<file path="src/rtl/lsu_pkg.sv">
`default_nettype none
// ============================================================================
// Module      : lsu_pkg
// Description : Shared types and constants for the load/store unit.
//               - lsu_state_t : FSM state encoding (IDLE, RD, WR, DONE)
//               - lsu_size_t  : access-size codes (byte, half, word, reserved)
//               - lane constants and lane_shift() for big-endian lane math
// Revision    : 1.0 - initial release
// ============================================================================
package lsu_pkg;

  typedef enum logic [1:0] {
    IDLE = 2'd0,
    RD   = 2'd1,
    WR   = 2'd2,
    DONE = 2'd3
  } lsu_state_t;

  typedef enum logic [1:0] {
    SZ_BYTE = 2'b00,
    SZ_HALF = 2'b01,
    SZ_WORD = 2'b10,
    SZ_RSVD = 2'b11
  } lsu_size_t;

  // Big-endian lanes: byte offset 0 is the most significant byte.
  localparam int         c_LANE_W         = 8;
  localparam int         c_NUM_LANES      = 4;
  localparam logic [4:0] c_HALF_HI_SHIFT  = 5'd16;
  localparam logic [4:0] c_HALF_LO_SHIFT  = 5'd0;
  localparam logic [31:0] c_BYTE_MASK     = 32'h0000_00FF;
  localparam logic [31:0] c_HALF_MASK     = 32'h0000_FFFF;

  // Right-shift that brings byte lane 'off' down to bits [7:0].
  // Shift = 8 * (3 - off); for a 2-bit offset, 3 - off == ~off.
  function automatic logic [4:0] lane_shift(input logic [1:0] off);
    return {~off, 3'b000};
  endfunction

  // Right-shift that brings the halfword selected by off[1] down to [15:0].
  function automatic logic [4:0] half_shift(input logic off_hi);
    return off_hi ? c_HALF_LO_SHIFT : c_HALF_HI_SHIFT;
  endfunction

endpackage : lsu_pkg
`default_nettype wire

</file>
<file path="src/rtl/lsu_byte_lane.sv">
`default_nettype none
// ============================================================================
// Module      : lsu_byte_lane
// Description : Combinational lane logic for sub-word accesses (big-endian).
//               Extracts and extends a load value from a memory word, and
//               merges store data into a memory word for read-modify-write.
// Ports       :
//   word        in  32  memory word (read data or buffered word)
//   offset      in   2  byte offset inside the word
//   size        in   2  access size (lsu_size_t; reserved treated as word)
//   uns         in   1  1 = zero-extend sub-word loads, 0 = sign-extend
//   store_data  in  32  store data; low byte/half used for sub-word stores
//   load_data   out 32  extended load value
//   merged      out 32  word with the target lane replaced by store data
// Revision    : 1.0 - initial release
// ============================================================================
module lsu_byte_lane
  import lsu_pkg::*;
(
  input  logic [31:0] word,
  input  logic [1:0]  offset,
  input  lsu_size_t   size,
  input  logic        uns,
  input  logic [31:0] store_data,
  output logic [31:0] load_data,
  output logic [31:0] merged
);

  logic [4:0]  w_bsh;
  logic [4:0]  w_hsh;
  logic [7:0]  w_byte;
  logic [15:0] w_half;
  logic        w_bext;
  logic        w_hext;

  always_comb begin
    w_bsh  = lane_shift(offset);
    w_hsh  = half_shift(offset[1]);
    w_byte = 8'(word >> w_bsh);
    w_half = 16'(word >> w_hsh);
    // Extension bit is the lane's MSB unless zero-extension is requested.
    w_bext = ~uns & w_byte[7];
    w_hext = ~uns & w_half[15];
  end

  always_comb begin
    load_data = word;
    merged    = store_data;
    case (size)
      SZ_BYTE: begin
        load_data = {{24{w_bext}}, w_byte};
        merged    = (word & ~(c_BYTE_MASK << w_bsh)) |
                    ({24'd0, store_data[7:0]} << w_bsh);
      end
      SZ_HALF: begin
        load_data = {{16{w_hext}}, w_half};
        merged    = (word & ~(c_HALF_MASK << w_hsh)) |
                    ({16'd0, store_data[15:0]} << w_hsh);
      end
      default: begin
        // Word and reserved size: pass-through in both directions.
        load_data = word;
        merged    = store_data;
      end
    endcase
  end

endmodule : lsu_byte_lane
`default_nettype wire

</file>
<file path="src/rtl/load_store_unit.sv">
`default_nettype none
// ============================================================================
// Module      : load_store_unit
// Description : Converts byte-addressed MIPS loads/stores (lb/lbu/lh/lhu/lw/
//               sb/sh/sw) into accesses on a word-addressed data memory with
//               combinational read and clocked write. Sub-word stores are a
//               read-modify-write (RD then WR). The CPU is stalled via
//               LSU_busy while a sequence runs.
// Config      : `define LSU_ALIGN_CHECK_EN to fault misaligned half/word
//               accesses via LSU_misaligned; when undefined, the low address
//               bits are forced to alignment and the access proceeds.
// Ports       :
//   LSU_clk, LSU_rst                 clock, async active-high reset
//   LSU_req, LSU_we, LSU_size,       CPU request (sampled in IDLE)
//   LSU_unsigned, LSU_addr, LSU_wdata
//   LSU_rdata, LSU_busy, LSU_done,   CPU response
//   LSU_misaligned
//   LSU_mem_address, LSU_mem_data_out, data-memory interface
//   LSU_mem_write, LSU_mem_read, LSU_mem_data_in
// Revision    : 1.0 - initial release
// ============================================================================
module load_store_unit
  import lsu_pkg::*;
#(
  parameter int MEM_AW = 8,
  parameter int DATA_W = 32
) (
  input  logic              LSU_clk,
  input  logic              LSU_rst,
  input  logic              LSU_req,
  input  logic              LSU_we,
  input  logic [1:0]        LSU_size,
  input  logic              LSU_unsigned,
  input  logic [31:0]       LSU_addr,
  input  logic [DATA_W-1:0] LSU_wdata,
  output logic [DATA_W-1:0] LSU_rdata,
  output logic              LSU_busy,
  output logic              LSU_done,
  output logic              LSU_misaligned,
  output logic [MEM_AW-1:0] LSU_mem_address,
  output logic [DATA_W-1:0] LSU_mem_data_out,
  output logic              LSU_mem_write,
  output logic              LSU_mem_read,
  input  logic [DATA_W-1:0] LSU_mem_data_in
);

  // --------------------------------------------------------------------------
  // Registers
  // --------------------------------------------------------------------------
  lsu_state_t        r_state;
  lsu_size_t         r_size;
  logic [1:0]        r_off;
  logic              r_we;
  logic              r_uns;
  logic [31:0]       r_wdata;
  logic [31:0]       r_buf;
  logic [31:0]       r_rdata;
  logic              r_busy;
  logic              r_done;
  logic              r_misaligned;
  logic [MEM_AW-1:0] r_mem_address;
  logic              r_mem_read;
  logic              r_mem_write;

  // --------------------------------------------------------------------------
  // Request decode
  // --------------------------------------------------------------------------
  lsu_size_t   w_size;
  logic [1:0]  w_off;
  logic        w_misaligned;
  logic [31:0] w_lane_word;
  logic [31:0] w_load_data;
  logic [31:0] w_merged;

  // Upper address bits do not reach memory: accesses wrap modulo the
  // memory size.
  logic w_unused_addr_hi;
  assign w_unused_addr_hi = ^LSU_addr[31:MEM_AW+2];

  // Reserved size code behaves exactly like a word access.
  always_comb begin
    w_size = lsu_size_t'(LSU_size);
    if (w_size == SZ_RSVD) begin
      w_size = SZ_WORD;
    end
  end

`ifdef LSU_ALIGN_CHECK_EN
  always_comb begin
    w_off        = LSU_addr[1:0];
    w_misaligned = ((w_size == SZ_HALF) && LSU_addr[0]) ||
                   ((w_size == SZ_WORD) && (LSU_addr[1:0] != 2'b00));
  end
`else
  // Without the check, misaligned accesses are silently rounded down to the
  // natural boundary of their size.
  always_comb begin
    w_off        = LSU_addr[1:0];
    w_misaligned = 1'b0;
    if (w_size == SZ_HALF) begin
      w_off[0] = 1'b0;
    end else if (w_size == SZ_WORD) begin
      w_off = 2'b00;
    end
  end
`endif

  // --------------------------------------------------------------------------
  // Lane logic: in RD the load value comes straight from memory so it can be
  // registered on the same edge; in WR the merge uses the buffered word.
  // --------------------------------------------------------------------------
  assign w_lane_word = (r_state == RD) ? LSU_mem_data_in : r_buf;

  lsu_byte_lane u_lane (
    .word       (w_lane_word),
    .offset     (r_off),
    .size       (r_size),
    .uns        (r_uns),
    .store_data (r_wdata),
    .load_data  (w_load_data),
    .merged     (w_merged)
  );

  // --------------------------------------------------------------------------
  // FSM with registered outputs
  // --------------------------------------------------------------------------
  always_ff @(posedge LSU_clk or posedge LSU_rst) begin
    if (LSU_rst) begin
      r_state       <= IDLE;
      r_size        <= SZ_BYTE;
      r_off         <= 2'b00;
      r_we          <= 1'b0;
      r_uns         <= 1'b0;
      r_wdata       <= '0;
      r_buf         <= '0;
      r_rdata       <= '0;
      r_busy        <= 1'b0;
      r_done        <= 1'b0;
      r_misaligned  <= 1'b0;
      r_mem_address <= '0;
      r_mem_read    <= 1'b0;
      r_mem_write   <= 1'b0;
    end else begin
      // Pulses last exactly one cycle.
      r_done       <= 1'b0;
      r_misaligned <= 1'b0;
      case (r_state)
        IDLE: begin
          if (LSU_req) begin
            if (w_misaligned) begin
              r_misaligned <= 1'b1;
            end else begin
              r_size        <= w_size;
              r_off         <= w_off;
              r_we          <= LSU_we;
              r_uns         <= LSU_unsigned;
              r_wdata       <= LSU_wdata;
              r_mem_address <= LSU_addr[MEM_AW+1:2];
              r_busy        <= 1'b1;
              // Only a full-word store can skip the read.
              if (LSU_we && (w_size == SZ_WORD)) begin
                r_state     <= WR;
                r_mem_write <= 1'b1;
              end else begin
                r_state    <= RD;
                r_mem_read <= 1'b1;
              end
            end
          end
        end
        RD: begin
          r_buf      <= LSU_mem_data_in;
          r_mem_read <= 1'b0;
          if (r_we) begin
            r_state     <= WR;
            r_mem_write <= 1'b1;
          end else begin
            r_rdata       <= w_load_data;
            r_state       <= DONE;
            r_busy        <= 1'b0;
            r_done        <= 1'b1;
            r_mem_address <= '0;
          end
        end
        WR: begin
          r_mem_write   <= 1'b0;
          r_mem_address <= '0;
          r_busy        <= 1'b0;
          r_done        <= 1'b1;
          r_state       <= DONE;
        end
        DONE: begin
          r_state <= IDLE;
        end
        default: begin
          r_state <= IDLE;
        end
      endcase
    end
  end

  // --------------------------------------------------------------------------
  // Outputs
  // --------------------------------------------------------------------------
  assign LSU_rdata        = r_rdata;
  assign LSU_busy         = r_busy;
  assign LSU_done         = r_done;
  assign LSU_misaligned   = r_misaligned;
  assign LSU_mem_address  = r_mem_address;
  assign LSU_mem_read     = r_mem_read;
  assign LSU_mem_write    = r_mem_write;
  // Write data only leaves the unit while the write strobe is up.
  assign LSU_mem_data_out = (r_state == WR) ? w_merged : '0;

endmodule : load_store_unit
`default_nettype wire

</file>
<file path="config.mk">
export PLATFORM = asap7
export DESIGN_NAME = load_store_unit
export DESIGN_NICKNAME = d
export VERILOG_FILES = /design/src/rtl/lsu_pkg.sv /design/src/rtl/lsu_byte_lane.sv /design/src/rtl/load_store_unit.sv
export SDC_FILE = /design/constraint.sdc
export NUM_CORES = 1
export LEC_CHECK = 0
export ABC_AREA = 0
export CELL_PAD_IN_SITES_DETAIL_PLACEMENT = 1
export CELL_PAD_IN_SITES_GLOBAL_PLACEMENT = 2
export CORE_ASPECT_RATIO = 2
export CORE_MARGIN = 2
export CORE_UTILIZATION = 42
export CORNER = TC
export DETAILED_ROUTE_END_ITERATION = 16
export DONT_BUFFER_PORTS = 1
export PLACE_DENSITY = 0.88
export SYNTH_ARGS = -nofsm -noshare
export SYNTH_HDL_FRONTEND = slang
export SYNTH_SLANG_ARGS = --single-unit
</file>
<file path="constraint.sdc">
# times in ps, capacitances in fF
create_clock -name LSU_clk -period 440 [get_ports LSU_clk]
set_input_delay 66 -clock LSU_clk [delete_from_list [all_inputs] [get_ports LSU_clk]]
set_output_delay 66 -clock LSU_clk [all_outputs]
set_load 10 [all_outputs]
</file>
==> results of run 1 <==
[final cells by class]
class / instances / share of cell area, %
Inverter: 88 / 3.10
Sequential cell: 116 / 34.2
Clock inverter: 8 / 0.567
Multi-Input combinational cell: 523 / 44.2
Timing Repair inverter: 1 / 0.0454
Clock buffer: 23 / 5.08
Tie cell: 117 / 3.98
Timing Repair Buffer: 73 / 5.04
Tap cell: 168 / 3.81
[metal layers]
layer	part of all wire [%]	global-route usage, %	vias to the layer above
M7	0	0	-
M6	0	0	0
M5	5.4	3.77	0
M4	12	4.81	105
M3	52	20.6	556
M2	30	16.8	4821
M1	-	-	2996
[cell families after synthesis]
kind of cell           count (synthesis)
DFF                                  116
buffers and inverters                168
AOI/OAI and AO/OA                    295
other                                  2
and+or+nand+nor                      228
[power breakdown]
group	switching [mW]	internal, mW
clock network	0.165	0.322
registers	0.123	0.545
logic	1.13	0.588
total	1.42	1.46
[per-stage QoR]
step                      hold WS, ps  instance area, um^2  setup TNS, ps
after detailed placement         57.6                  117              0
after floorplan                  55.2                  116              0
after global routing            0.343                  129          -5.19
after CTS                        2.25                  127          -9.61
final                            3.63                  129              0
after global placement           57.1                  117              0
[path summary, 6_finish.rpt]
| path | start | to | slack (ps) | cells past startpoint |
|---|---|---|---|---|
| min reg2reg | LSU_rdata[13]$_DFFE_PP0P_ | LSU_rdata[13]$_DFFE_PP0P_ | 57 | 1 |
| max | r_state[0]$_DFFE_PP0P_ | LSU_mem_data_out[21] | 5 | 5 |
| min | LSU_addr[1] | r_off[1]$_DFFE_PP0P_ | 4 | 2 |
| min in group asynchronous | LSU_rst | LSU_rdata[19]$_DFFE_PP0P_ | 5 | 2 |
| max reg2reg | r_state[1]$_DFFE_PP0P_ | LSU_rdata[16]$_DFFE_PP0P_ | 87 | 7 |
| max in group asynchronous | LSU_rst | r_buf[28]$_DFF_PP0_ | 275 | 3 |
[cells in the final DEF (no fill, tap or decap), types with 9 or more instances in the layout]
master,n
AND2x2,14
AND3x1,27
AND4x1,14
AO21x1,63
AO32x1,19
AOI21x1,9
AOI22x1,25
BUFx16f,16
BUFx2,42
BUFx3,23
DFFASRHQNx1,116
INVx1,84
NAND2x1,71
NOR2x1,39
OA211x2,55
OA21x2,70
OA31x2,31
OR3x1,46
TIEHIx1,116
[registers in the layout (all words and copies together) (netlist names)]
signal and flops:
LSU_mem_write 1, r_wdata 32, r_off 2, LSU_done 1
r_we 1, LSU_rdata 32, LSU_mem_read 1, r_size 2
LSU_mem_address 8, r_state 2, r_uns 1, LSU_busy 1
r_buf 32
[repair_timing]
item,4_1_cts,5_1_grt
gates resized for setup,3,17
pin swaps,0,5
hold buffers,35,7
hold endpoints to repair,64,7
setup buffers,2,9
cloned,0,2
setup endpoints to repair,21,24
==> results list, run 1 <==
- The sequential cells in the finished layout cover a total of 44.0 um^2.
- Along the worst path, the maximum fanout reaches 39.
* Max-slew violation total from the final report: 0
- NumNets Final: 1040
- Initial detailed-routing violation count: 236
* Critical-path cell with the highest stage delay: DFFASRHQNx1
* Global-route congestion overflow total: 0
* Core Util, Final: 49.7%
- Largest delay share family, worst path: compound AO/OA/AOI/OAI gates
- Biggest cell delay along the critical path: 71 ps
* Clock buffers created by TritonCTS: 17
* Number of design rule violations left after detail routing: 0
- Crit. End Element: output pin
- Counting along the longest clock path gives a buffer depth of 2.
* Number of different library cells in the post-synthesis netlist: 34
* M3 Wirelength: 1.77 mm
- Actual slew at the worst max-slew pin: 241 ps
- Setup violations remaining at the end of the flow were counted as 0.
- Setup repair after global routing missed its margin: true
- Summing the areas of all compound-gate instances in the mapped netlist gives 32.2% of the synthesized area.
* Final worst-path cycle share: 98.9%
- Summing every instance area after synthesis gives 111 um^2.
* Hold Crit Class: input port to flip-flop
- Setup slack closes at 4.73 ps.
- WL final: 3.37 mm
- Vias in the first global route: 7678
- For this run, the number of Yosys warnings is 1.
- Before CTS, the worst setup slack after placement is 71.4 ps.
- Overall power consumption after layout is estimated at 2.88 mW.
- The critical path is of the flip-flop to output pin type.
- Commonest cells in the synthesized netlist: 116 x DFFASRHQNx1, 86 x INVx1, 71 x NAND2x1, 70 x BUFx2, 70 x OA21x2
- Data on the critical path arrives at its endpoint at 369 ps.
* I/O Buffers: 0
* Fmax: 2300 MHz
- Combined buffer and inverter count along the critical path: 1
- Measured along the y axis, the die boundary spans 27.0 um.
* Routed length on M4: 402 um
- LEAKAGE: 88.6 nW
- Detailed-routing iteration count for the pre-antenna-repair pass: 4
- Number of placed instances, taps included: 1031
* Leading cell type by number of instances after synthesis: DFFASRHQNx1
- The cell count after synthesis came out at 809.
- STA classifies the critical path startpoint as a flip-flop.
- Post-synthesis share of cell area spent on and, or, nand and nor gates: 18.8%
* Maximum number of pins on one net before global-route repair: 86
* Via-to-Cell Ratio: 7.59
- Share of the synthesized area in the top cell type: 39.6%
* Area added between synthesis and finish: 15.8%
* Dominant cell type by area after synthesis: DFFASRHQNx1
* Worst rel slew slack: 24.8%
* Share of post-route cells with drive strength above 1: 31.8%
* XOR/XNOR Fraction of Synth Area: 0%
- IR analysis of the VDD net gives a maximum drop of 4960 uV.
- CTS built an H-tree with a depth of 4.
* Number of nets still failing antenna checks after routing: 0
- In this run the power density over the cells is 22400 nW/um^2.
* GRT Total Usage: 9.43%
* Routed via count: 8478
- Fraction of registers with async set/reset: 100%
* Post-layout min period: 435 ps
- Dividing the detail-routed wire length by the instance count gives 3.02 um.
- CTS tree: built
- Data required time of the worst path: 374 ps
* Fin cells: 1117
- Clock skew after layout: 7.30 ps
* Clock network latency to the later pin of the worst-skew pair: 80 ps
- A synthesized cell averages 0.137 um^2.
- Routability-driven placement finished with a final weighted congestion of 0.613.
- After clock tree synthesis, the clock-pin slew on the worst setup and hold paths is 12 ps.
* Total of fill cells in the finished design: 1726
- After synthesis the netlist holds a flip-flop and latch count of 116.
- Sequential elements use 39.6% of the synthesized area.
- The repair_antennas step left the layout with diodes totalling 0.
- CTS root buffer: BUFx8
* Full die area: 418 um^2
* Sum of routed wire segments on M2: 1.02 mm
- In the final layout, the multi-input gates occupy 56.8 um^2.
- After synthesis, the largest family of logic cells by area is compound AO/OA/AOI/OAI gates.
- Final hold violations: 0
- Core footprint: 258 um^2
- Standard-cell rows: 84
- For this design the top-level I/O count stands at 180.
- First-pass GRT wire length: 4.81 mm
* Post-synth top flop: DFFASRHQNx1
* Cells along the critical path: BUFx6f > OR3x1 > NAND2x1 > OA211x2 > OA31x2
* Result of the run: finished clean
- Starting density of the core: 43.0%
- Ranked by total cell area, the synthesized netlist is headed by DFFASRHQNx1 40%, OA21x2 6.4%, OA31x2 6.1%, OA211x2 5.8%, NAND2x1 5.6%.
* Number of maximum-capacitance constraint violations: 0
- Die width: 15.5 um
* Clock tree sinks: 116
* Post-synthesis share of cell area spent on full adders, half adders and majority gates: 0%
- Final HPWL DP: 2.50 mm
(Power assumes the default switching activity.)
==> run 2: changes to the inputs <==
- ABC_AREA: 0 -> 1
- CORE_UTILIZATION: 42 -> 41
- PLACE_DENSITY: 0.88 -> 0.87
==> results list, run 2 <==
- Result of the run: finished clean
- With fillers left out, the area of the finished cells amounts to 133 um^2.
- The first detailed-routing pass ran for 4 iterations.
* Leading cell type by number of instances after synthesis: AO21x1
- Sw frac: 48.6%
- The worst pin sits at a relative slew slack of 42.2%.
* Post-Place Worst Slack: 57.4 ps
- Largest delay share family, worst path: compound AO/OA/AOI/OAI gates
* Count of boundary I/O pins: 180
* First-pass GRT wire length: 4.72 mm
- CTS Buffer Depth: 2
* Clock tree sinks: 116
- The floorplan step set the die width to 15.5 um.
- Standard-cell rows: 84
* Fmax: 2340 MHz
* I/O Buffers: 0
- Maximum number of pins on one net before global-route repair: 55
* Number of nets still failing antenna checks after routing: 0
* CTS tree: built
- Top cells by area, synth: DFFASRHQNx1 41%, AO21x1 11%, AOI21x1 9.2%, INVx1 4.5%, AND2x2 4.4%
- Setup repair after global routing could not meet its margin everywhere.
* Final hold violations: 0
- Dividing the detail-routed wire length by the instance count gives 2.64 um.
- Share of post-route cells with drive strength above 1: 28.5%
- Dominant cell type by area after synthesis: DFFASRHQNx1
- The later pin in the worst-skew pair is clocked with a latency of 81 ps.
- Detailed routing inserted a total of 8090 vias.
- The total count of max-transition violations in the final report came to 0.
- Proportion of synthesized chip area in sequential cells: 40.7%
- DP Area: 120 um^2
- The synthesized netlist occupies a cell area of 108 um^2.
- Commonest non-fill, non-tap cell in the layout: AO21x1
* NumNets Final: 1130
- Global-route congestion overflow total: 0
- After synthesis, the mean cell area works out to 0.133 um^2.
- At the end of routability-driven placement, the weighted congestion stood at 0.566.
- Synthesis inferred 116 register bits.
- CTS root buffer: BUFx8
* Core Util, Final: 51.6%
* Final setup violation count: 0
- The number of global-route vias before repair was 7810.
- Commonest cells in the synthesized netlist: 134 x AO21x1, 116 x DFFASRHQNx1, 110 x INVx1, 85 x AOI21x1
* Area added between synthesis and finish: 23.5%
- The die covers 417 um^2.
- Walking the worst path, the cells encountered are AND2x2 > INVx3 > AO21x1 > AO21x1 > AOI21x1 > BUFx6f.
- The worst setup path is launched from a flip-flop.
- The most used flip-flop cell after synthesis is DFFASRHQNx1.
- Number of design rule violations left after detail routing: 0
- STA classifies the critical path endpoint as an output pin.
* Final HPWL DP: 2.48 mm
- Register Area: 44.0 um^2
- The floorplan step set the die height to 27.0 um.
- WL final: 3.19 mm
- The core region is 258 um^2.
- The number of different library cells used by synthesis comes to 32.
- Summing internal, switching and leakage power gives 2.94 mW.
- Once routing completed, OpenROAD measured the worst setup slack at 11.7 ps.
* Count of H-tree levels built during CTS: 4
* Power density over cell area: 22100 nW/um^2
- Share of total power in sequential cells: 22.2%
- Count of inserted antenna diode cells: 0
* Initial detailed-routing violation count: 119
- Share of the synthesized area in the top cell type: 40.7%
- The worst setup path is of the flip-flop to output pin kind.
- After clock tree synthesis, the clock-pin slew on the worst setup and hold paths is 12 ps.
- On the final layout, the worst hold slack is 3.71 ps.
- Area taken by multi-input logic gates: 53.7 um^2
- Per report_power, the clock group accounts for 16.5% of the total.
- Post-layout min period: 428 ps
- Yosys warning total: 1
* GRT Total Usage: 9.27%
* Cell internal power dissipation: 1.51 mW
* Biggest cell delay along the critical path: 74 ps
- Arrival time reported for the critical path endpoint: 362 ps
- Among all stages on the critical path, the largest delay is contributed by DFFASRHQNx1.
- Synthesis produced a netlist whose cell count is 815.
- Starting density of the core: 41.8%
* Hold Crit Class: input port to flip-flop
* Total of fill cells in the finished design: 1846
* Clock buffers created by TritonCTS: 17
* Top library cells by usage in the layout, fill and taps aside: 134 x AO21x1, 116 x DFFASRHQNx1, 116 x TIEHIx1
* Fraction of registers with async set/reset: 100%
- Actual slew at the worst max-slew pin: 185 ps
- The worst register-to-register path has a setup slack of 92 ps.
- Of all nets on the critical path, the largest fanout is 24.
- Across the run, the number of max-cap violations was 0.
- Together, buffers and inverters on the worst path number 2.
- The analysis attributes to net switching a power of 1.43 mW.
* Via-to-Cell Ratio: 6.70
- For this design the static power due to leakage is 98.4 nW.
* Worst voltage drop across the vdd grid: 5170 uV
- The clock arrives with 7.77 ps of skew.
- The final critical path takes up 97.3% of the cycle.
- Proportion of power drawn by combinational gates: 61.3%
- Cell seen most often among critical-path stages: AO21x1
- Data on the critical path is required at its endpoint by 374 ps.
[run 2: changes by cell type after synthesis, moves of 29 or more]
cell,before,now
AOI21x1,9,85
AO21x1,67,134
OA211x2,55,2
OR3x1,46,2
BUFx2,70,30
AND2x2,15,54
OA31x2,31,0
OA21x2,70,41
[run 2: path summary, 6_finish.rpt]
check	start	endpoint	cells after the start
worst max-delay path	r_size[1]$_DFFE_PP0P_	LSU_mem_data_out[27]	6
worst min-delay path	LSU_addr[2]	LSU_mem_address[0]$_DFFE_PP0P_	2
worst max register to register	r_off[1]$_DFFE_PP0P_	LSU_rdata[30]$_DFFE_PP0P_	7
worst min register to register	LSU_rdata[7]$_DFFE_PP0P_	LSU_rdata[7]$_DFFE_PP0P_	1
max in group asynchronous	LSU_rst	r_buf[0]$_DFF_PP0_	3
min in group asynchronous	LSU_rst	LSU_rdata[25]$_DFFE_PP0P_	2
[run 2: cells by family (layout without fill, tap and decap cells)]
group                  Yosys count  in the layout  synth area share [%]
buffers and inverters          171            280                  9.47
and+or+nand+nor                185            185                  15.6
DFF                            116            116                  40.7
AOI/OAI and AO/OA              341            341                  34.1
other                            2            117                0.0810
[run 2: area by class of cell]
type / count / area share [%]
repair inverters: 1 / 0.0656
multi-input cells: 526 / 40.3
well taps: 168 / 3.67
inverters: 120 / 4.21
clock buffers: 26 / 5.19
repair buffers: 128 / 9.53
clock inverters: 5 / 0.295
tie cells: 117 / 3.83
flip-flops and latches: 116 / 33.0
[run 2: per-stage QoR]
stage | setup TNS, ps | cells
after floorplan | 0 | 930
final | 0 | 1207
after CTS | 0 | 1194
after global routing | -0.212 | 1207
after detailed placement | 0 | 1105
after global placement | 0 | 1105
[run 2: what timing repair did]
item	in CTS	in global routing
setup buffers	6	10
pin swaps	0	1
hold buffers	52	2
endpoints found under the setup margin	31	32
cloned	0	1
hold endpoints to repair	87	2
resized for setup	2	8
[run 2: per-layer routing]
| layer | GRT usage (%) | wire (um) | share of wire, % |
|---|---|---|---|
| M2 | 17.1 | 1040 | 33 |
| M3 | 19.8 | 1640 | 51 |
| M4 | 4.45 | 339 | 11 |
| M5 | 3.91 | 164 | 5.1 |
| M6 | 0 | 0 | 0 |
| M7 | 0 | 0 | 0 |
[run 2: power by group through the flow]
stage          sequential (mW)  combinational (mW)  clock (mW)
6_report                 0.653                1.81       0.485
5_1_grt                  0.661                1.88       0.501
4_1_cts                  0.658                1.78       0.489
3_5_place_dp             0.668                1.74           0
3_3_place_gp             0.665                1.73           0
2_1_floorplan            0.634                1.51           0
[run 2: worst register-to-register path, stage delays in order, from the launching register on]
cell and delay, ps:
DFFASRHQNx1 70, INVx2 35, NAND2x1 54, AOI21x1 22
NOR2x1 16, AOI21x1 19, OAI21x1 84, AOI21x1 35
==> run 3: changes to the inputs <==
--- a/constraint.sdc
+++ b/constraint.sdc
@@ -3,3 +3,3 @@
 set_input_delay 66 -clock LSU_clk [delete_from_list [all_inputs] [get_ports LSU_clk]]
 set_output_delay 66 -clock LSU_clk [all_outputs]
-set_load 10 [all_outputs]
+set_load 1 [all_outputs]
==> results list, run 3 (synthesis results as in run 2) <==
- Result of the run: finished clean
- NumNets Final: 1078
- I/O Buffers: 0
* Area added between synthesis and finish: 17.5%
- The slowest stage of the critical path is the DFFASRHQNx1 cell.
- Worst rel slew slack: 37.0%
- The kind of cell with the highest combined delay along the critical path is simple AND/OR/NAND/NOR gates.
- Final setup violation count: 0
* Clock buffers created by TritonCTS: 17
- Clock skew on the completed layout was measured at 8.31 ps.
* Number of design rule violations left after detail routing: 0
- Detailed placement ended at an HPWL of 2.44 mm.
- Cell count of the worst hold path: 2
* Die width: 15.5 um
- Count of H-tree levels built during CTS: 4
* Largest fanout on the critical path: 17
- 0 antenna diodes ended up in the layout.
- TritonCTS built the clock tree.
* Data required time of the worst path: 374 ps
* Post-Place Worst Slack: 78.2 ps
* Die Height: 27.0 um
- Clock network latency to the later pin of the worst-skew pair: 82 ps
* M3 Wirelength: 1.63 mm
* Final weighted congestion in routability-driven placement: 0.565
* Full die area: 417 um^2
* Worst voltage drop across the vdd grid: 4230 uV
- Of the cells placed in the final design, the portion with a size suffix greater than 1 is 24.9%.
- Data arrives at the worst endpoint at 361 ps.
- Commonest non-fill, non-tap cell in the layout: AO21x1
- CTS Buffer Depth: 2
- The final critical path takes up 97.0% of the cycle.
- The worst path needs 427 ps of the cycle, external delays included.
* Setup repair after global routing missed its margin: false
- Number of maximum-capacitance constraint violations: 0
- Actual slew at the worst max-slew pin: 202 ps
* Hold Crit Class: input port to flip-flop
- Via-to-Cell Ratio: 6.74
- After detailed routing, the total wire length is 3.12 mm.
- The setup check on the worst reg-to-reg path leaves a slack of 81 ps.
- Clock tree sinks: 116
* Crit. End Element: output pin
* Kind of start point of the critical path: flip-flop
- Cell seen most often among critical-path stages: NAND2x1
* Top library cells by usage in the layout, fill and taps aside: 134 x AO21x1, 116 x DFFASRHQNx1, 116 x TIEHIx1
- Starting density of the core: 41.8%
- The critical path runs through a total of 8 cells.
- Entering global routing, the biggest net connects 54 pins.
* Clock transition at the registers of the reported paths: 12 ps
- First-pass GRT wire length: 4.62 mm
- Derived from the worst setup path, the maximum achievable clock frequency is 2340 MHz.
- Vias in the first global route: 7484
* Initial detailed-routing violation count: 88
* Sum of routed wire segments on M2: 1.04 mm
- Total of fill cells in the finished design: 1755
* CTS root buffer: BUFx8
- LEAKAGE: 85.1 nW
* Power density over cell area: 19300 nW/um^2
- Post-layout instance area: 127 um^2
- Together, buffers and inverters on the worst path number 2.
- Setup TNS: 0 ps
- GRT Total Usage: 9.11%
- Core footprint: 258 um^2
* Max-slew violation total from the final report: 0
- Count of boundary I/O pins: 180
* Number of nets still failing antenna checks after routing: 0
* Biggest cell delay along the critical path: 67 ps
- The critical path in this run is classified as flip-flop to output pin.
- After detailed routing, the average wire length per cell comes to 2.70 um.
- Summing over every cut layer, the via total after detailed routing is 7789.
* Worst path setup slack after routing: 13.3 ps
* Routed length on M4: 317 um
- Detailed-routing iteration count for the pre-antenna-repair pass: 4
- Area taken by multi-input logic gates: 53.8 um^2
- Register Area: 44.0 um^2
- Global-route congestion overflow total: 0
* Final hold violations: 0
- DP Area: 115 um^2
- For the worst flop-to-flop path, the logic depth is 5.
- Row generation in the floorplan step produced 84 rows.
- After layout, the design draws a total of 2.44 mW.
- Cells along the critical path: BUFx6f > INVx8 > NOR2x2 > NAND2x1 > OAI21x1 > AO21x1 > NAND2x1 > AOI21x1
## run 3: cell count changes in the layout (fill, tap and decap cells not counted), sizes merged
| cell | before | now |
|---|---|---|
| BUF | 154 | 103 |
## run 3: worst paths after layout
| kind | to | start |
|---|---|---|
| max in group asynchronous | r_buf[20]$_DFF_PP0_ | LSU_rst |
| worst max register to register | LSU_rdata[25]$_DFFE_PP0P_ | r_size[1]$_DFFE_PP0P_ |
| min in group asynchronous | LSU_rdata[25]$_DFFE_PP0P_ | LSU_rst |
| worst max-delay path | LSU_mem_data_out[22] | r_state[1]$_DFFE_PP0P_ |
| worst min register to register | LSU_rdata[7]$_DFFE_PP0P_ | LSU_rdata[7]$_DFFE_PP0P_ |
| worst min-delay path | LSU_mem_address[5]$_DFFE_PP0P_ | LSU_addr[7] |
## run 3: area by class of cell
type	instances	area share, %
multi-input cells	526	42.4
flip-flops and latches	116	34.6
clock buffers	26	5.31
repair buffers	77	5.00
inverters	120	4.39
tie cells	117	4.03
well taps	168	3.86
clock inverters	6	0.368
## run 3: what timing repair did
item	in CTS	in global routing
setup buffers	3	0
hold endpoints to repair	58	1
resized for setup	0	3
hold buffers	52	1
endpoints found under the setup margin	9	15
cloned	0	0
## run 3: power breakdown
group          internal (mW)  total [mW]  switching (mW)
Clock                  0.322       0.477           0.155
Sequential             0.542       0.652           0.110
Combinational          0.523        1.32           0.793
Total                   1.39        2.44            1.06
## run 3: worst reg2reg max path, stage delays in order, from the launching register on
cell,delay [ps]
DFFASRHQNx1,78
AND2x2,53
INVx2,55
AOI21x1,40
OAI21x1,66
AOI21x1,37
## run 3: through the flow
| stage | hold WS, ps | instances | util (%) |
|---|---|---|---|
| after floorplan | 56.4 | 930 | - |
| after global placement | 59.3 | 1068 | 44.6 |
| after detailed placement | 58.0 | 1068 | 44.6 |
| after CTS | 0.0199 | 1155 | 49.0 |
| after global routing | 0.205 | 1156 | 49.1 |
| final | 4.13 | 1156 | 49.1 |
## run 3: routing by layer
layer / vias up / GRT usage, % / part of all wire, %
M1: 2916 / - / -
M2: 4399 / 16.6 / 33
M3: 386 / 19.5 / 52
M4: 84 / 4.72 / 10
M5: 4 / 3.46 / 4.3
M6: 0 / 0 / 0.064
M7: - / 0 / 0
